This run uses the ASAP7 PDK with modified .lib files. The gates' delay, capacitance and power values were changed, so the results differ from those of the original ASAP7. The other PDK files (.lef, .gds, wire RC) are unchanged.

<file path="src/rtl/alu_exec_unit.sv">
// alu_exec_unit: EX-stage ALU with valid/ready handshake and a 2-entry output skid buffer.
// Optional macro ALU_ERR_STICKY_EN adds errClr/errSticky, a sticky illegal-op flag.
module alu_exec_unit #(
    parameter int WIDTH = 32,
    parameter int RD_W  = 5
) (
    input  logic             clk,
    input  logic             rst_n,
    input  logic             inValid,
    output logic             inReady,
    input  logic [2:0]       ALUControl,
    input  logic [WIDTH-1:0] srcA,
    input  logic [WIDTH-1:0] srcB,
    input  logic [RD_W-1:0]  rdIn,
    input  logic             flush,
`ifdef ALU_ERR_STICKY_EN
    input  logic             errClr,
    output logic             errSticky,
`endif
    output logic             outValid,
    input  logic             outReady,
    output logic [WIDTH-1:0] ALUResult,
    output logic             zero,
    output logic [RD_W-1:0]  rdOut,
    output logic             illegalOp
);
    typedef struct packed {
        logic [WIDTH-1:0] res;
        logic             z;
        logic [RD_W-1:0]  rd;
        logic             ill;
    } entry_t;

    logic [1:0]       count_q, count_d;
    entry_t           e0_q, e0_d, e1_q, e1_d, new_e;
    logic [WIDTH-1:0] res;
    logic             push, pop;

    always_comb begin
        case (ALUControl)
            3'b000:  res = srcA + srcB;
            3'b001:  res = srcA - srcB;
            3'b010:  res = srcA & srcB;
            3'b011:  res = srcA | srcB;
            3'b100:  res = srcA ^ srcB;
            3'b101:  res = {{(WIDTH-1){1'b0}}, $signed(srcA) < $signed(srcB)};
            default: res = '0;
        endcase
    end

    assign new_e    = '{res: res, z: (res == '0), rd: rdIn, ill: (ALUControl[2:1] == 2'b11)};
    assign inReady  = (count_q != 2'd2);
    assign outValid = (count_q != 2'd0);
    assign push     = inValid & inReady & ~flush;
    assign pop      = outValid & outReady & ~flush;

    // push+pop can only coincide at count=1, since push needs count<2 and pop needs count>0
    always_comb begin
        count_d = count_q;
        e0_d    = e0_q;
        e1_d    = e1_q;
        if (flush) begin
            count_d = 2'd0;
        end else if (push && pop) begin
            e0_d = new_e;
        end else if (pop) begin
            e0_d    = e1_q;
            count_d = count_q - 2'd1;
        end else if (push) begin
            if (count_q == 2'd0) e0_d = new_e;
            else e1_d = new_e;
            count_d = count_q + 2'd1;
        end
    end

    always_ff @(posedge clk or negedge rst_n) begin
        if (!rst_n) begin
            count_q <= '0;
            e0_q    <= '0;
            e1_q    <= '0;
        end else begin
            count_q <= count_d;
            e0_q    <= e0_d;
            e1_q    <= e1_d;
        end
    end

    assign ALUResult = e0_q.res;
    assign zero      = e0_q.z;
    assign rdOut     = e0_q.rd;
    assign illegalOp = e0_q.ill;

`ifdef ALU_ERR_STICKY_EN
    logic err_q, err_d;

    assign err_d     = (push & new_e.ill) ? 1'b1 : errClr ? 1'b0 : err_q;
    assign errSticky = err_q;

    always_ff @(posedge clk or negedge rst_n) begin
        if (!rst_n) err_q <= 1'b0;
        else err_q <= err_d;
    end
`endif
endmodule
</file>
<file path="config.mk">
export PLATFORM = asap7
export DESIGN_NAME = alu_exec_unit
export DESIGN_NICKNAME = d
export VERILOG_FILES = /design/src/rtl/alu_exec_unit.sv
export SDC_FILE = /design/constraint.sdc
export NUM_CORES = 1
export LEC_CHECK = 0
export BC_NLDM_LIB_FILES = /design/modified/asap7sc7p5t_AO_RVT_FF_nldm_211120.lib /design/modified/asap7sc7p5t_INVBUF_RVT_FF_nldm_220122.lib /design/modified/asap7sc7p5t_OA_RVT_FF_nldm_211120.lib /design/modified/asap7sc7p5t_SIMPLE_RVT_FF_nldm_211120.lib /design/modified/asap7sc7p5t_SEQ_RVT_FF_nldm_220123.lib
export BUFFER_PORTS_ARGS = -buffer_cell BUFx2_ASAP7_75t_R
export CORE_ASPECT_RATIO = 1.4
export CORE_UTILIZATION = 45
export CORNER = BC
export DETAILED_ROUTE_END_ITERATION = 7
export GPL_TIMING_DRIVEN = 0
export MAX_ROUTING_LAYER = M5
export PLACE_DENSITY = 0.72
export SYNTH_ARGS = -nofsm -noshare
export SYNTH_HDL_FRONTEND = slang
export SYNTH_SLANG_ARGS = --single-unit
</file>
<file path="constraint.sdc">
# times in ps, capacitances in fF
create_clock -name clk -period 520 [get_ports clk]
set_input_delay 26 -clock clk [delete_from_list [all_inputs] [get_ports clk]]
set_output_delay 26 -clock clk [all_outputs]
set_load 2 [all_outputs]
</file>
<file path="asap7_excerpts/config.mk">
# Some lines of asap7/config.mk
# A value set with ?= is a default, which the design's own settings replace.
export DONT_USE_CELLS          = *x1p*_ASAP7* *xp*_ASAP7*
export DONT_USE_CELLS          += SDF* ICG*
export IO_PLACER_H             ?= M4
export IO_PLACER_V             ?= M5
export PLACE_DENSITY ?= 0.60
export MIN_ROUTING_LAYER       ?= M2
export MIN_CLK_ROUTING_LAYER   ?= M4
export MAX_ROUTING_LAYER       ?= M7
</file>
<file path="asap7_excerpts/tech.lef">
# Some lines of asap7/lef/asap7_tech_1x_201209.lef
LAYER M2
  TYPE ROUTING ;
  DIRECTION HORIZONTAL ;
  WIDTH 0.018 ;
  PITCH 0.045 0.036 ;
END M2
LAYER M3
  TYPE ROUTING ;
  DIRECTION VERTICAL ;
  PITCH 0.036 ;
  WIDTH 0.018 ;
END M3
LAYER M4
  TYPE ROUTING ;
  DIRECTION HORIZONTAL ;
  PITCH 0.048 ;
  WIDTH 0.024 ;
END M4
LAYER M5
  TYPE ROUTING ;
  DIRECTION VERTICAL ;
  PITCH 0.048 ;
  WIDTH 0.024 ;
END M5
LAYER M6
  TYPE ROUTING ;
  DIRECTION HORIZONTAL ;
  PITCH 0.064 ;
  WIDTH 0.032 ;
END M6
LAYER M7
  TYPE ROUTING ;
  DIRECTION VERTICAL ;
  PITCH 0.064 ;
  WIDTH 0.032 ;
  TYPE ROUTING ;
  DIRECTION VERTICAL ;
END M7
# Some lines of asap7/lef/asap7sc7p5t_28_R_1x_220121a.lef
SITE asap7sc7p5t
  CLASS CORE ;
  SIZE 0.054 BY 0.270 ;
END asap7sc7p5t
</file>
<file path="asap7_excerpts/setRC.tcl">
# Some lines of asap7/setRC.tcl
# Resistance in kohm and capacitance in fF, per um of wire. Final timing uses extracted values instead.
set_layer_rc -layer M2 -resistance 4.62311E-02 -capacitance 1.84542E-01
set_layer_rc -layer M3 -resistance 3.63251E-02 -capacitance 1.53955E-01
set_layer_rc -layer M4 -resistance 2.03083E-02 -capacitance 1.89434E-01
set_layer_rc -layer M5 -resistance 1.93005E-02 -capacitance 1.71593E-01
set_layer_rc -layer M6 -resistance 1.18619E-02 -capacitance 1.76146E-01
set_layer_rc -layer M7 -resistance 1.25311E-02 -capacitance 1.47030E-01
set_wire_rc -signal -resistance 3.23151E-02 -capacitance 1.73323E-01
set_wire_rc -clock -resistance 5.13971E-02 -capacitance 1.44549E-01
</file>
<file path="asap7_excerpts/modified/cells.lib">
/* modified .lib: these are not the original PDK's values */
/* An excerpt, not the whole library; the values are the modified ones that the flow read. It holds,
   for a selection of cell families, the type with the most total area after synthesis of run 1.
   Some cells of the worst setup path after synthesis of run 1 are included. Delay tables are given
   for some arcs of that path, cut to the rows and columns near its slews and loads. Where several
   tables fit an arc's edges, the slowest sets its delay; tables that set no delay on this path are
   left out. The other tables are samples, cut to their first index points. All files have the units
   and conditions of the first. Everything else is left out. */
/* /design/modified/asap7sc7p5t_AO_RVT_FF_nldm_211120.lib (modified) */
library (asap7sc7p5t_AO_RVT_FF_nldm_211120) {
  delay_model : table_lookup;
  capacitive_load_unit (1,ff);
  leakage_power_unit : "1pW";
  time_unit : "1ps";
  voltage_unit : "1V";
  nom_voltage : 0.77;
  lu_table_template (delay_template_7x7_x1) {
    variable_1 : input_net_transition;
    variable_2 : total_output_net_capacitance;
  }
  power_lut_template (power_template_7x7_x1) {
    variable_1 : input_transition_time;
    variable_2 : total_output_net_capacitance;
  }
  cell (AO21x1_ASAP7_75t_R) {
    area : 0.08748;
    leakage_power () {
      value : 116.461;
    }
    pin (Y) {
      direction : output;
      function : "(A1 * A2) + (B)";
      max_capacitance : 46.08;
      internal_power () {
        related_pin : "B";
        when : "(!A1 * !A2)";
        rise_power (power_template_7x7_x1) {
          index_1 ("5, 10");
          index_2 ("0.72, 1.44");
          values ( \
            "0.200546, 0.209981", \
            "0.190917, 0.19868" \
          );
        }
      }
    }
    pin (A1) {
      direction : input;
      capacitance : 0.601408;
    }
    pin (A2) {
      direction : input;
      capacitance : 0.615148;
    }
    pin (B) {
      direction : input;
      capacitance : 0.615429;
    }
  }
  cell (AO21x2_ASAP7_75t_R) {
    area : 0.10206;
    pin (Y) {
      direction : output;
      function : "(A1 * A2) + (B)";
      max_capacitance : 92.16;
      timing () {
        related_pin : "A2";
        timing_sense : positive_unate;
        timing_type : combinational;
        cell_rise (delay_template_7x7_x1) {
          index_1 ("10, 20");
          index_2 ("1.44, 2.88");
          values ( \
            "13.4263, 15.4462", \
            "15.5341, 17.5755" \
          );
        }
      }
    }
    pin (A1) {
      direction : input;
      capacitance : 0.601046;
    }
    pin (A2) {
      direction : input;
      capacitance : 0.616491;
    }
    pin (B) {
      direction : input;
      capacitance : 0.616737;
    }
  }
}
/* /design/modified/asap7sc7p5t_INVBUF_RVT_FF_nldm_220122.lib (modified) */
library (asap7sc7p5t_INVBUF_RVT_FF_nldm_211120) {
  lu_table_template (delay_template_7x7_x1) {
    variable_1 : input_net_transition;
    variable_2 : total_output_net_capacitance;
  }
  cell (BUFx2_ASAP7_75t_R) {
    area : 0.0729;
    leakage_power () {
      value : 173.087;
    }
    pin (Y) {
      direction : output;
      function : "A";
      max_capacitance : 92.16;
      timing () {
        related_pin : "A";
        timing_sense : positive_unate;
        timing_type : combinational;
        cell_rise (delay_template_7x7_x1) {
          index_1 ("5, 10, 20");
          index_2 ("1.44, 2.88, 5.76");
          values ( \
            "13.218, 15.6002, 19.8243", \
            "14.8063, 17.1824, 21.4091", \
            "17.6209, 19.9822, 24.1982" \
          );
        }
      }
    }
    pin (A) {
      direction : input;
      capacitance : 0.519338;
    }
  }
  cell (INVx1_ASAP7_75t_R) {
    area : 0.04374;
    leakage_power () {
      value : 42.0749;
    }
    pin (Y) {
      direction : output;
      function : "!A";
      max_capacitance : 46.08;
      timing () {
        related_pin : "A";
        timing_sense : negative_unate;
        timing_type : combinational;
        cell_fall (delay_template_7x7_x1) {
          index_1 ("5, 10, 20, 40");
          index_2 ("0.72, 1.44, 2.88");
          values ( \
            "5.96082, 8.10106, 12.3563", \
            "7.50625, 10.0796, 14.4395", \
            "9.45058, 12.9035, 18.2358", \
            "11.8758, 16.5312, 23.7418" \
          );
        }
      }
    }
    pin (A) {
      direction : input;
      capacitance : 0.45809;
    }
  }
}
/* /design/modified/asap7sc7p5t_OA_RVT_FF_nldm_211120.lib (modified) */
library (asap7sc7p5t_OA_RVT_FF_nldm_211120) {
  lu_table_template (delay_template_7x7_x1) {
    variable_1 : input_net_transition;
    variable_2 : total_output_net_capacitance;
  }
  cell (OA21x2_ASAP7_75t_R) {
    area : 0.10206;
    leakage_power () {
      value : 230.866;
    }
    pin (Y) {
      direction : output;
      function : "(A1 * B) + (A2 * B)";
      max_capacitance : 92.16;
      timing () {
        related_pin : "A1";
        timing_sense : positive_unate;
        timing_type : combinational;
        cell_rise (delay_template_7x7_x1) {
          index_1 ("5, 10, 20");
          index_2 ("1.44, 2.88, 5.76");
          values ( \
            "15.9379, 18.5166, 22.9338", \
            "17.4271, 20.0065, 24.4202", \
            "20.2824, 22.8352, 27.2399" \
          );
        }
      }
    }
    pin (A1) {
      direction : input;
      capacitance : 0.463768;
    }
    pin (A2) {
      direction : input;
      capacitance : 0.486368;
    }
    pin (B) {
      direction : input;
      capacitance : 0.477241;
    }
  }
}
/* /design/modified/asap7sc7p5t_SIMPLE_RVT_FF_nldm_211120.lib (modified) */
library (asap7sc7p5t_SIMPLE_RVT_FF_nldm_250407) {
  lu_table_template (delay_template_7x7) {
    variable_1 : input_net_transition;
    variable_2 : total_output_net_capacitance;
  }
  power_lut_template (power_template_7x7) {
    variable_1 : input_transition_time;
    variable_2 : total_output_net_capacitance;
  }
  cell (AND2x2_ASAP7_75t_R) {
    area : 0.08748;
    cell_leakage_power : 216.593;
    leakage_power () {
      value : 216.593;
    }
    pin (Y) {
      direction : output;
      function : "(A * B)";
      max_capacitance : 92.16;
      timing () {
        related_pin : "B";
        timing_sense : positive_unate;
        timing_type : combinational;
        cell_fall (delay_template_7x7) {
          index_1 ("10, 20");
          index_2 ("1.44, 2.88");
          values ( \
            "21.1772, 24.2283", \
            "25.5267, 28.5569" \
          );
        }
      }
      internal_power () {
        related_pin : "B";
        rise_power (power_template_7x7) {
          index_1 ("5, 10");
          index_2 ("1.44, 2.88");
          values ( \
            "0.987481, 1.02046", \
            "0.972549, 1.00137" \
          );
        }
      }
    }
    pin (A) {
      direction : input;
      capacitance : 0.51463;
    }
    pin (B) {
      direction : input;
      capacitance : 0.52508;
    }
  }
  cell (MAJx2_ASAP7_75t_R) {
    area : 0.13122;
    cell_leakage_power : 319.043;
    leakage_power () {
      value : 319.043;
    }
    pin (Y) {
      direction : output;
      function : "(A * B) + (A * C) + (B * C)";
      max_capacitance : 92.16;
      timing () {
        related_pin : "C";
        timing_sense : positive_unate;
        timing_type : combinational;
        when : "(!A * B)";
        cell_fall (delay_template_7x7) {
          index_1 ("20, 40, 80");
          index_2 ("1.44, 2.88");
          values ( \
            "21.6458, 24.0056", \
            "25.31, 27.7327", \
            "30.5884, 33.1472" \
          );
        }
      }
    }
    pin (A) {
      direction : input;
      capacitance : 0.640286;
    }
    pin (B) {
      direction : input;
      capacitance : 1.21318;
    }
    pin (C) {
      direction : input;
      capacitance : 1.04475;
    }
  }
  cell (NAND2x1_ASAP7_75t_R) {
    area : 0.08748;
    cell_leakage_power : 140.204;
    leakage_power () {
      value : 140.204;
    }
    pin (Y) {
      direction : output;
      function : "(!A) + (!B)";
      max_capacitance : 46.08;
      timing () {
        related_pin : "A";
        timing_sense : negative_unate;
        timing_type : combinational;
        cell_rise (delay_template_7x7) {
          index_1 ("5, 10, 20");
          index_2 ("0.72, 1.44, 2.88");
          values ( \
            "7.13454, 8.97662, 12.5574", \
            "8.64246, 10.4955, 14.1007", \
            "11.3108, 13.5156, 17.2629" \
          );
        }
      }
    }
    pin (A) {
      direction : input;
      capacitance : 0.949502;
    }
    pin (B) {
      direction : input;
      capacitance : 0.950884;
    }
  }
  cell (NOR2x1_ASAP7_75t_R) {
    area : 0.08748;
    cell_leakage_power : 113.765;
    leakage_power () {
      value : 113.765;
    }
    pin (Y) {
      direction : output;
      function : "(!A * !B)";
      max_capacitance : 46.08;
      timing () {
        related_pin : "A";
        timing_sense : negative_unate;
        timing_type : combinational;
        cell_rise (delay_template_7x7) {
          index_1 ("5, 10");
          index_2 ("0.72, 1.44");
          values ( \
            "5.07968, 6.49394", \
            "5.9921, 7.4515" \
          );
        }
      }
    }
    pin (A) {
      direction : input;
      capacitance : 0.762608;
    }
    pin (B) {
      direction : input;
      capacitance : 0.772933;
    }
  }
  cell (OR3x1_ASAP7_75t_R) {
    area : 0.08748;
    cell_leakage_power : 115.763;
    leakage_power () {
      value : 115.763;
    }
    pin (Y) {
      direction : output;
      function : "(A) + (B) + (C)";
      max_capacitance : 46.08;
      timing () {
        related_pin : "A";
        timing_sense : positive_unate;
        timing_type : combinational;
        cell_rise (delay_template_7x7) {
          index_1 ("5, 10, 20");
          index_2 ("0.72, 1.44, 2.88");
          values ( \
            "8.88712, 10.7388, 14.2096", \
            "10.1391, 11.9931, 15.4705", \
            "11.8491, 13.7299, 17.2549" \
          );
        }
      }
    }
    pin (A) {
      direction : input;
      capacitance : 0.431439;
    }
    pin (B) {
      direction : input;
      capacitance : 0.404703;
    }
    pin (C) {
      direction : input;
      capacitance : 0.426537;
    }
  }
  cell (TIEHIx1_ASAP7_75t_R) {
    area : 0.04374;
    cell_leakage_power : 1.44429;
    leakage_power () {
      value : 1.44429;
    }
    pin (H) {
      direction : output;
      function : "1";
    }
  }
  cell (XNOR2x2_ASAP7_75t_R) {
    area : 0.16038;
    cell_leakage_power : 220.742;
    leakage_power () {
      value : 220.742;
    }
    pin (Y) {
      direction : output;
      function : "(A * B) + (!A * !B)";
      max_capacitance : 92.16;
      timing () {
        related_pin : "B";
        timing_sense : negative_unate;
        timing_type : combinational;
        when : "!A";
        cell_fall (delay_template_7x7) {
          index_1 ("10, 20, 40");
          index_2 ("1.44, 2.88");
          values ( \
            "30.3969, 33.4526", \
            "32.6511, 35.7083", \
            "35.7697, 38.7989" \
          );
        }
      }
    }
    pin (A) {
      direction : input;
      capacitance : 0.81168;
    }
    pin (B) {
      direction : input;
      capacitance : 0.760755;
    }
  }
}
/* /design/modified/asap7sc7p5t_SEQ_RVT_FF_nldm_220123.lib (modified) */
library (asap7sc7p5t_SEQ_RVT_FF_nldm_220123) {
  lu_table_template (delay_template_7x7) {
    variable_1 : input_net_transition;
    variable_2 : total_output_net_capacitance;
  }
  power_lut_template (passive_power_template_7x1) {
    variable_1 : input_transition_time;
  }
  cell (DFFASRHQNx1_ASAP7_75t_R) {
    area : 0.37908;
    leakage_power () {
      value : 400.409;
    }
    pin (QN) {
      direction : output;
      function : "IQN";
      max_capacitance : 46.08;
      timing () {
        related_pin : "CLK";
        timing_sense : non_unate;
        timing_type : rising_edge;
        cell_rise (delay_template_7x7) {
          index_1 ("5, 10, 20");
          index_2 ("0.72, 1.44");
          values ( \
            "47.2882, 51.809", \
            "49.2275, 53.7613", \
            "52.6935, 57.2278" \
          );
        }
      }
    }
    pin (CLK) {
      direction : input;
      capacitance : 0.422648;
      internal_power () {
        when : "(!D * !RESETN * !SETN * !QN)";
        rise_power (passive_power_template_7x1) {
          index_1 ("5, 10, 20");
          values ( \
            "0.438195, 0.431855, 0.425713" \
          );
        }
      }
    }
    pin (D) {
      direction : input;
      capacitance : 0.52368;
    }
    pin (RESETN) {
      direction : input;
      capacitance : 0.674444;
    }
    pin (SETN) {
      direction : input;
      capacitance : 0.978146;
    }
    ff (IQN,IQNN) {
      clear : "!SETN";
      clocked_on : "CLK";
      next_state : "!D";
      preset : "!RESETN";
    }
  }
}
</file>
Results with the modified .lib:
### After elaboration in Yosys (flattened, before gate mapping)

Index checks and enable logic that the tools add are counted.

| storage, ports and cells | value |
|---|---|
| bits in latches | 0 |
| logic and storage cells | 53 |
| register bits | 80 |
| output and inout port bits | 41 |
| RAM bits | 0 |
| memories kept | 0 |
| bits in read-only memories | 0 |

| operators by class | value |
|---|---|
| div/mod/pow operators | 0 |
| bitwise operators | 11 |
| add/subtract/negate cells | 4 |
| reduce and logical (&&, ||, !) cells | 11 |
| eq/ne operators | 8 |
| magnitude comparators | 1 |
| shift-type cells | 0 |
| multipliers | 0 |
| mux-type cells | 9 |

Operators with widths:

| kind | count |
|---|---|
| $pmux W32 S6 | 1 |
| $mux W39 | 4 |
| $add A32 B32 Y32 | 1 |
| $and A32 B32 Y32 | 1 |
| $logic_not A32 Y1 | 1 |
| $lt A32 B32 Y1 | 1 |
| $or A32 B32 Y32 | 1 |
| $sub A32 B32 Y32 | 1 |
| $xor A32 B32 Y32 | 1 |
| $reduce_bool A3 Y1 | 3 |
| $mux W2 | 4 |
| $eq A3 B2 Y1 const B | 2 |
| $eq A3 B3 Y1 const B | 2 |
| $reduce_and A5 Y1 | 1 |
| $and A1 B1 Y1 | 4 |
| $ne A2 B2 Y1 const B | 2 |
| $not A1 Y1 | 4 |
| $eq A3 B1 Y1 const B | 1 |
| $logic_not A3 Y1 | 1 |
| $reduce_and A3 Y1 | 1 |
| $add A2 B1 Y2 const B | 1 |
| $eq A2 B2 Y1 const B | 1 |
| $logic_not A2 Y1 | 1 |
| $reduce_and A2 Y1 | 1 |
| 3 further kinds | 3 |

### Longest topological paths before layout

Gate-level depths: netlist of run 1.

| depth | value |
|---|---|
| depth in word-level cells | 7 |
| gate-level depth with buffers | 15 |
| mapped depth without buffers | 15 |

### Least setup slack after synthesis of run 1

OpenSTA, ideal clock, no wires.

| timing | value |
|---|---|
| path type | input port to flip-flop |
| from | input srcA[0] |
| to | register e1_q[6] in the netlist's numbering |
| library setup time | 18.6 ps |
| slack | 115.8 ps |
| data arrival time | 385.6 ps |
| path buffers | 0 |
| stages on the path | 15 |
| path through | INVx1 > AND2x2 > FAx1 > INVx1 > MAJx2 > AOI21x1 > XNOR2x2 > AOI211x1 > AND4x1 > AND3x1 > AND5x2 > AND5x1 > AND5x1 > AND4x1 > AO21x2 |

| on the way | value |
|---|---|
| longest elaborated chain between the ends | 3 |
| elaborated cells between the ends (all ways) | 8 |
| those cells by class | 2 x add/sub; 1 x order compare; 1 x mux; 3 x bitwise; 1 x reduce/logical |

Ends and longest elaborated chain:

| what | RTL line | text |
|---|---|---|
| start, declared | 12 | `input logic [WIDTH-1:0] srcA,` |
| $sub A32 B32 Y32 (tied with other cells) | 42 | `3'b001: res = srcA - srcB;` |
| $pmux W32 S6 * | 40 | `case (ALUControl)` |
| $logic_not A32 Y1 * | 51 | `assign new_e = '{res: res, z: (res == '0), rd: rdIn, ill: (ALUControl[2:1] == 2'b11)};` |
| end signal, assigned | 80 | `e1_q <= '0;` |
| end signal, assigned | 84 | `e1_q <= e1_d;` |
| end, declared | 35 | `entry_t e0_q, e0_d, e1_q, e1_d, new_e;` |

Mark *: on every way between the ends. The rest lies on a longest branch, timed or not.
A chain may end at the register's enable or synchronous reset.

### Worst setup path after layout of run 1

Ends and elaborated chain as after synthesis.

### Cells and area after synthesis of run 1, for the excerpt's cell types

Cells by type:

| cell | count | area of all instances (um^2) |
|---|---|---|
| DFFASRHQNx1 | 80 | 30.326 |
| AND2x2 | 133 | 11.635 |
| AO21x1 | 131 | 11.460 |
| MAJx2 | 83 | 10.891 |
| XNOR2x2 | 50 | 8.019 |
| NAND2x1 | 79 | 6.911 |
| BUFx2 | 70 | 5.103 |
| INVx1 | 113 | 4.943 |
| OA21x2 | 45 | 4.593 |
| NOR2x1 | 33 | 2.887 |
| OR3x1 | 30 | 2.624 |
| AO21x2 | 1 | 0.102 |
| TIEHIx1 | 1 | 0.044 |
| types not in the excerpt (36) | 388 | 49.849 |
| all cells | 1237 | 149.387 |

### Cell delays on the worst setup path before layout of run 1

OpenSTA, ideal clock, no wires.

| start of the path | value |
|---|---|
| path type | input port to flip-flop |
| input arrival | 26.0 ps |

Arcs:

| cell | pins | edges | slew at the input (ps) | fanout | load capacitance (fF) | arc delay (ps) |
|---|---|---|---|---|---|---|
| INVx1 | A -> Y | rise -> fall | 0.0 | 3 | 1.72 | 6.9 |
| AND2x2 | B -> Y | fall -> fall | 11.4 | 1 | 1.60 | 22.1 |
| FAx1 | CI -> CON | fall -> rise | 10.4 | 2 | 0.87 | 14.7 |
| INVx1 | A -> Y | rise -> fall | 24.7 | 3 | 2.12 | 16.5 |
| MAJx2 | C -> Y | fall -> fall | 20.4 | 2 | 1.98 | 22.6 |
| AOI21x1 | A2 -> Y | fall -> rise | 9.5 | 2 | 1.26 | 8.2 |
| XNOR2x2 | B -> Y | rise -> fall | 11.4 | 1 | 0.97 | 29.7 |
| AOI211x1 | A2 -> Y | fall -> rise | 8.8 | 3 | 2.84 | 14.9 |
| AND4x1 | A -> Y | rise -> rise | 26.0 | 1 | 0.59 | 31.8 |
| AND3x1 | C -> Y | rise -> rise | 13.4 | 1 | 0.93 | 25.8 |
| AND5x2 | E -> Y | rise -> rise | 14.1 | 1 | 0.47 | 39.3 |
| AND5x1 | D -> Y | rise -> rise | 13.1 | 1 | 0.47 | 40.1 |
| AND5x1 | D -> Y | rise -> rise | 14.9 | 2 | 1.15 | 43.0 |
| AND4x1 | B -> Y | rise -> rise | 20.3 | 1 | 0.62 | 31.1 |
| AO21x2 | A2 -> Y | rise -> rise | 13.7 | 1 | 0.52 | 12.9 |

| at the end point | value |
|---|---|
| data arrival time | 385.6 ps |
| required time | 501.4 ps |
| slack | 115.8 ps |

Results with the modified .lib:
==> reports/qor.csv, run 1 <==
metric,value,unit
synth_top_cell_by_area,DFFASRHQNx1,
path_class,input port to flip-flop,
cp.required,546,ps
syn_area,149,um^2
multi_input_area,107,um^2
post_dp_cell_area,164,um^2
wl,3860,um
num_antenna_cells,0,
dieArea,410,um^2
synth_cell_types,49,
gp_congestion,0.697,
root_buffer,BUFx8,
final_util,51.2,%
drv_slew,0,
post-route-min-period,405,ps
clk_latency,43,ps
status,"complete, no violations",
tightestPinTransition,247,ps
gr-usage-all-layers,14.4,%
drc,0,
finalInstanceArea,168,um^2
dr.pass1.iters,6,
holdBufCountCts,5,
cts.sinks,80,
fin_worst_skew,2.87,ps
synth.avg_cell_area,0.121,um^2
numPortBuffers,87,
whs,3.70,ps
m2Wirelength,1280,um
rows,79,
relSlewSlack,22.7,%
cts_tree,done,
dr_wl_m3,2130,um
hold_path_class,input port to flip-flop,
routedWlPerCell,2.44,um
startpoint_type,input port,
cp.arrival,431,ps
drt_iter0_drc,259,
drv_cap,0,
grt_pass1_vias,11100,
synth_flop_cell,DFFASRHQNx1,
finalSetupViolations,0,
start_util,45.7,%
vias,12200,
yosysWarnings,1,
powerDensity,8330,nW/um^2
post-cts-setup-buffers,0,
yosysTopAreaCellShare,20.3,%
ys_seq_elements,80,
fin_nets,1498,
hpwl,3170,um
dp_cells,1561,
setup_tns,0,ps
final_hold_viol_count,0,
end_kind,flip-flop,
clk_pin_slew,14,ps
overflow,0,
synth_cells,1237,
clock.fmax,2470,MHz
setup_slack,115,ps
cts_buffers,9,
post_cts_resized,0,
power,1.40,mW
ant_nets,0,
stdcell_count,1582,
chipHeight,23.6,um
regArea,30.3,um^2
pre_cts_slack,70.9,ps
core_area,327,um^2
cts_max_level,3,
ir_drop,4.03,mV
async_flop_share,100,%
die_w,17.4,um
leakage,196,nW
path_max_fanout,5,
clock_path_buffers,2,
num-fill-cells,1804,
grt_max_degree,81,
m4_length,304,um
num_io_pins,118,
drive_gt1_share,43.8,%
rsz0062_at_grt,no,
period_share,77.8,%
via_per_inst,7.72,
area_growth,12.2,%
ys_top_cells_by_area,"DFFASRHQNx1 20%, AND2x2 7.8%, AO21x1 7.7%",
synth-seq-area-share,20.3,%
grt_pass1_wl,5840,um
[final cells by class]
type	count	area share, %
timing repair buffer	92	4.00
sequential	80	18.1
inverter	117	3.10
tie	80	2.09
tap	158	2.75
multi-input combinational	954	63.9
clock buffer	9	0.940
clock inverter	7	1.09
buffer	85	4.04
[state kept, by name, indices dropped and copies added, names as in the netlist]
| signal | count |
|---|---|
| e1_q | 39 |
| ALUResult | 32 |
| rdOut | 5 |
| count_q | 2 |
| illegalOp | 1 |
| zero | 1 |
[cell families (layout without fill, tap and decap cells)]
group / Yosys count / count (layout) / share of synthesized area, %
buffers and inverters: 202 / 310 / 8.00
adders and majority gates: 85 / 85 / 7.56
AOI/OAI and AO/OA: 380 / 380 / 29.5
xor gates and xnor gates: 91 / 91 / 9.83
DFF: 80 / 80 / 20.3
and+or+nand+nor: 398 / 398 / 24.7
other: 1 / 80 / 0.0293
[cell usage in the layout, fill, tap and decap left out, types with 5 or more instances in the layout]
| cell | instances |
|---|---|
| DFFASRHQNx1 | 80 |
| XOR2x2 | 35 |
| AOI211x1 | 11 |
| AO32x1 | 23 |
| INVx1 | 113 |
| BUFx2 | 162 |
| AO22x1 | 6 |
| MAJx2 | 83 |
| OR3x1 | 30 |
| XNOR2x2 | 50 |
| AND4x1 | 16 |
| XNOR2x1 | 5 |
| NOR3x1 | 5 |
| TIEHIx1 | 80 |
| OR4x1 | 13 |
| AOI22x1 | 7 |
| AO221x1 | 23 |
| BUFx3 | 8 |
| BUFx8 | 9 |
| NOR2x1 | 33 |
| AOI21x1 | 51 |
| AND2x2 | 133 |
| AND3x1 | 50 |
| OR2x2 | 19 |
| BUFx6f | 5 |
| OA21x2 | 45 |
| AOI221x1 | 16 |
| OA211x2 | 36 |
| OAI21x1 | 12 |
| AO21x1 | 131 |
| NAND2x1 | 79 |
[final timing paths]
check	start	depth (start not counted)	slack, ps	to
worst max-delay path	srcA[0]	16	115	e1_q[6]
worst max register to register	count_q[0]	9	250	ALUResult[8]
worst min-delay path	rdIn[1]	3	4	e1_q[2]
min in group asynchronous	rst_n	1	19	count_q[1]
worst min register to register	rdOut[2]	1	45	rdOut[2]
max in group asynchronous	rst_n	1	447	e1_q[34]
[synthesized netlist by cell type (4+ instances only)]
master,n
MAJx2,83
AOI21x1,51
INVx1,113
AND4x1,16
OR4x1,13
OA21x2,45
AND3x1,50
NAND2x1,79
AO21x1,131
XNOR2x1,5
NAND3x1,4
DFFASRHQNx1,80
BUFx3,8
AOI22x1,7
AO22x1,6
AO221x1,23
BUFx2,70
OAI21x1,12
AO32x1,23
OR3x1,30
XNOR2x2,50
XOR2x2,35
AOI211x1,11
AND2x4,4
OA211x2,36
OR2x2,19
NOR2x1,33
BUFx6f,5
NOR3x1,5
AOI221x1,16
AND2x2,133
[worst max-delay path, cell delays in order]
cell	delay [ps]
BUFx2	15
INVx1	13
AND2x2	25
FAx1	16
INVx1	19
MAJx2	24
AOI21x1	9
XNOR2x2	30
AOI211x1	17
AND4x1	36
AND3x1	27
AND5x2	41
AND5x1	41
AND5x1	44
AND4x1	33
AO21x2	14
[layer usage]
metal | share of wire (%) | global-route usage, % | vias up
M1 | - | - | 4635
M2 | 33 | 22.8 | 6735
M3 | 55 | 25.9 | 739
M4 | 7.9 | 1.47 | 108
M5 | 3.7 | 2.90 | 0
M6 | 0 | - | 0
M7 | 0 | - | -
[report_power, final]
| part | switching [mW] | internal, mW | leakage [nW] |
|---|---|---|---|
| sequential | 0.0294 | 0.394 | 20.0 |
| combinational | 0.274 | 0.476 | 172 |
| clock | 0.0864 | 0.136 | 3.62 |
Note: power is estimated with default switching activity, not from simulation.
==> run 2, diff against run 1 <==
Clock period 520 ps to 400 ps, I/O delays scaled along.
Results with the modified .lib:
==> reports/qor.csv, run 2 (synthesis results as in run 1) <==
metric,value,unit
grt_pass1_wl,5860,um
numPortBuffers,87,
root_buffer,BUFx8,
swShare,27.9,%
period_share,98.5,%
cp.arrival,420,ps
clock.fmax,2540,MHz
p_int,1.31,mW
core_area,327,um^2
multi_input_area,107,um^2
post_dp_cell_area,164,um^2
area_growth,12.5,%
clk_latency,43,ps
drv_cap,0,
path_max_fanout,5,
end_kind,flip-flop,
wl,3860,um
vias,12300,
ir_drop,5.23,mV
final_cell_mix,"168 x BUFx2, 133 x AND2x2, 131 x AO21x1",
drc,0,
power_frac_comb,53.8,%
regArea,30.3,um^2
fin_nets,1504,
rows,79,
crit_path_start,srcA[0],
relSlewSlack,20.3,%
final_hold_viol_count,0,
cts.sinks,80,
gp_congestion,0.697,
grt_pass1_vias,11200,
setup_tns,0,ps
crit-reg2reg-launch,count_q[0],
routedWlPerCell,2.43,um
finalInstanceArea,168,um^2
dr.pass1.iters,4,
hpwl,3170,um
tightestPinTransition,255,ps
dieArea,410,um^2
pre_cts_slack,-43.1,ps
fin_worst_skew,2.75,ps
startpoint_type,input port,
final_util,51.4,%
clk_pin_slew,13,ps
drive_gt1_share,44.1,%
net-switching-power,0.507,mW
gr-usage-all-layers,14.4,%
num_antenna_cells,0,
p_clk_share,15.9,%
finalSetupViolations,0,
grt_max_degree,81,
leakage,196,nW
powerDensity,10800,nW/um^2
overflow,0,
drv_slew,0,
clock_path_buffers,2,
pwr-share-seq,30.3,%
path_class,input port to flip-flop,
final_common_cell,BUFx2,
cts_max_level,3,
post-cts-setup-buffers,0,
chipHeight,23.6,um
status,"complete, no violations",
via_per_inst,7.75,
top_register,e1_q,
power,1.82,mW
drt_iter0_drc,276,
rsz0062_at_grt,no,
setup_slack,5.85,ps
num_io_pins,118,
cts_tree,done,
cp.required,426,ps
post-route-min-period,394,ps
cts_buffers,9,
num-fill-cells,1804,
min_from,flush,
ant_nets,0,
hold_path_class,input port to flip-flop,
die_w,17.4,um
largest_reg_flops,39,
start_util,45.7,%
-- run 2: changes by cell type in the layout (fill, tap and decap cells not counted), sizes merged --
cell | previous run | this run
BUF | 186 | 192
-- run 2: final timing paths --
check	end	depth (start not counted)	slack, ps
min in group asynchronous	count_q[1]	1	10
max in group asynchronous	e1_q[30]	1	331
setup reg to reg	ALUResult[8]	9	129
hold reg to reg	rdOut[2]	1	45
setup / recovery	zero	16	6
hold / removal	count_q[1]	3	4
-- run 2: final cells by class --
type	count	area share [%]
buffer	85	4.03
clock buffer	9	0.937
clock inverter	7	1.08
inverter	117	3.10
multi-input combinational	954	63.7
sequential	80	18.1
tap	158	2.74
tie	80	2.08
timing repair buffer	98	4.25
-- run 2: metal layers --
| layer | track usage [%] | vias up | wire length, um |
|---|---|---|---|
| M2 | 22.8 | 6840 | 1290 |
| M6 | - | 0 | 0 |
| M3 | 26.0 | 715 | 2130 |
| M7 | - | - | 0 |
| M5 | 2.90 | 0 | 139 |
| M4 | 1.47 | 99 | 298 |
| M1 | - | 4647 | - |
-- run 2: repair_timing --
action,4_1_cts,5_1_grt
endpoints found under the setup margin,0,2
hold buffers,11,0
gates resized for setup,0,1
endpoints found under the hold margin,6,0
-- run 2: through the flow --
stage	instances	hold slack, ps
floorplan	1316	-1.64
global placement	1561	31.6
detailed placement	1561	31.5
CTS	1588	2.76
global route	1588	3.46
finish	1588	4.27
-- run 2: power groups by stage --
| stage | clock, mW | combinational (mW) | sequential (mW) |
|---|---|---|---|
| floorplan | 0 | 0.820 | 0.552 |
| global placement | 0 | 0.964 | 0.557 |
| detailed placement | 0 | 0.969 | 0.559 |
| CTS | 0.289 | 0.974 | 0.551 |
| global route | 0.299 | 1.01 | 0.555 |
| finish | 0.289 | 0.976 | 0.550 |
-- run 2: worst max-delay path, cell delays in order --
cell and delay (ps):
BUFx2 15, INVx1 13, AND2x2 25, FAx1 18, INVx2 14, MAJx2 22, AOI21x1 9, XNOR2x2 30
AOI211x1 17, AND4x1 35, AND3x1 27, AND5x2 42, AND5x1 41, AND5x1 44, AND3x1 29, OA22x2 18
==> run 3, diff against run 2 <==
Settings changed: CORE_MARGIN from default to 2, TNS_END_PERCENT from default to 50.
Results with the modified .lib:
==> reports/qor.csv, run 3 (synthesis results as in run 1) <==
metric,value,unit
cts.sinks,80,
drt_iter0_drc,312,
start_util,45.7,%
crit_slowest_cell,AND5x1,
clock.fmax,2560,MHz
area_growth,11.8,%
slowest_delay,44,ps
grt_max_degree,81,
post_dp_cell_area,164,um^2
grt_pass1_wl,5950,um
num_io_pins,118,
setup_tns,0,ps
largest_reg_flops,39,
tightestPinTransition,275,ps
path_max_fanout,5,
overflow,0,
post-route-min-period,390,ps
drc,0,
cts_max_level,3,
hpwl,3290,um
powerDensity,10800,nW/um^2
drv_cap,0,
path_cells,BUFx2 -> INVx1 -> AND2x2 -> FAx1 -> INVx2 -> MAJx2 -> AOI21x1 -> XNOR2x2 -> AOI211x1 -> AND4x1 -> AND3x1 -> AND5x2 -> AND5x1 -> AND5x1 -> AND3x1 -> OA22x2,
cts_buffers,9,
numPortBuffers,87,
startpoint_type,input port,
top_register,e1_q,
path_class,input port to flip-flop,
fin_nets,1506,
gr-usage-all-layers,12.0,%
hold_path_class,input port to flip-flop,
clk_pin_slew,12,ps
chipHeight,25.6,um
rsz0062_at_grt,no,
wl,3960,um
p_int,1.32,mW
clk_latency,41,ps
core_area,327,um^2
power_frac_comb,54.2,%
cts_tree,done,
final_cell_mix,"169 x BUFx2, 133 x AND2x2, 131 x AO21x1",
net-switching-power,0.486,mW
status,"complete, no violations",
fin_worst_skew,2.39,ps
final_common_cell,BUFx2,
finalInstanceArea,167,um^2
period_share,97.5,%
final_hold_viol_count,0,
ant_nets,0,
gp_congestion,0.727,
dieArea,496,um^2
finalSetupViolations,0,
cp.required,423,ps
drive_gt1_share,44.1,%
routedWlPerCell,2.49,um
dr.pass1.iters,4,
cp.arrival,412,ps
rows,79,
ir_drop,5.18,mV
setup_slack,10.1,ps
grt_pass1_vias,11100,
clock_path_buffers,2,
root_buffer,BUFx8,
pwr-share-seq,30.5,%
num_antenna_cells,0,
drv_slew,0,
pre_cts_slack,-43.8,ps
end_kind,flip-flop,
via_per_inst,7.75,
regToRegSetupSlack,128,ps
die_w,19.4,um
p_clk_share,15.3,%
vias,12300,
relSlewSlack,14.2,%
leakage,196,nW
swShare,26.9,%
run 3: changes by cell type in the layout (fill, tap and decap cells not counted), sizes merged:
cell     previous run  this run
CKINVDC             5         0
BUF               192       196
INV               119       121
run 3: worst max-delay path, delay by kind of cell:
family                     cells  cell delay (ps)
buffers and inverters          3               43
adders and majority gates      2               40
xor gates and xnor gates       1               30
and+or+nand+nor                7              240
AOI/OAI and AO/OA              3               37
run 3: stage by stage:
step | cells | hold WS [ps] | total power, mW | util [%]
2_1_floorplan | 1316 | -1.64 | 1.37 | -
3_3_place_gp | 1561 | 31.3 | 1.52 | 50.1
3_5_place_dp | 1561 | 31.5 | 1.53 | 50.1
4_1_cts | 1587 | 3.52 | 1.80 | 51.0
5_1_grt | 1589 | 5.88 | 1.85 | 51.0
6_report | 1589 | 5.65 | 1.80 | 51.0
run 3: power by group through the flow:
| stage | combinational (mW) | clock (mW) | sequential, mW |
|---|---|---|---|
| detailed placement | 0.971 | 0 | 0.559 |
| CTS | 0.976 | 0.277 | 0.551 |
| global route | 1.01 | 0.286 | 0.556 |
| global placement | 0.965 | 0 | 0.557 |
| finish | 0.978 | 0.275 | 0.551 |
| floorplan | 0.820 | 0 | 0.552 |
run 3: worst paths after layout:
check,start,depth (start not counted),endpoint
worst max-delay path,srcA[0],16,zero
worst min-delay path,flush,3,count_q[1]
worst max register to register,count_q[0],9,ALUResult[15]
worst min register to register,rdOut[2],1,rdOut[2]
max in group asynchronous,rst_n,2,e1_q[32]
min in group asynchronous,rst_n,2,count_q[0]
run 3: metal layers:
layer | vias to the layer above | wire length (um) | GRT usage (%)
M1 | 4652 | - | -
M2 | 6746 | 1290 | 18.3
M3 | 811 | 2110 | 21.2
M4 | 113 | 397 | 2.19
M5 | 0 | 163 | 2.67
M6 | 0 | 0 | -
M7 | - | 0 | -
run 3: cell type report:
class	count	area, um^2
repair buffers	100	7.30
tie cells	80	3.50
clock inverters	4	0.292
inverters	117	5.21
well taps	158	4.61
flip-flops and latches	80	30.3
plain buffers	85	6.77
fillers	1778	160
multi-input cells	954	107
clock buffers	11	1.92
run 3: what timing repair did:
item / CTS / global route
resized for setup: 1 / 0
endpoints found under the hold margin: 6 / 1
pin swaps: 0 / 1
setup buffers: 0 / 1
endpoints found under the setup margin: 2 / 2
hold buffers: 11 / 1
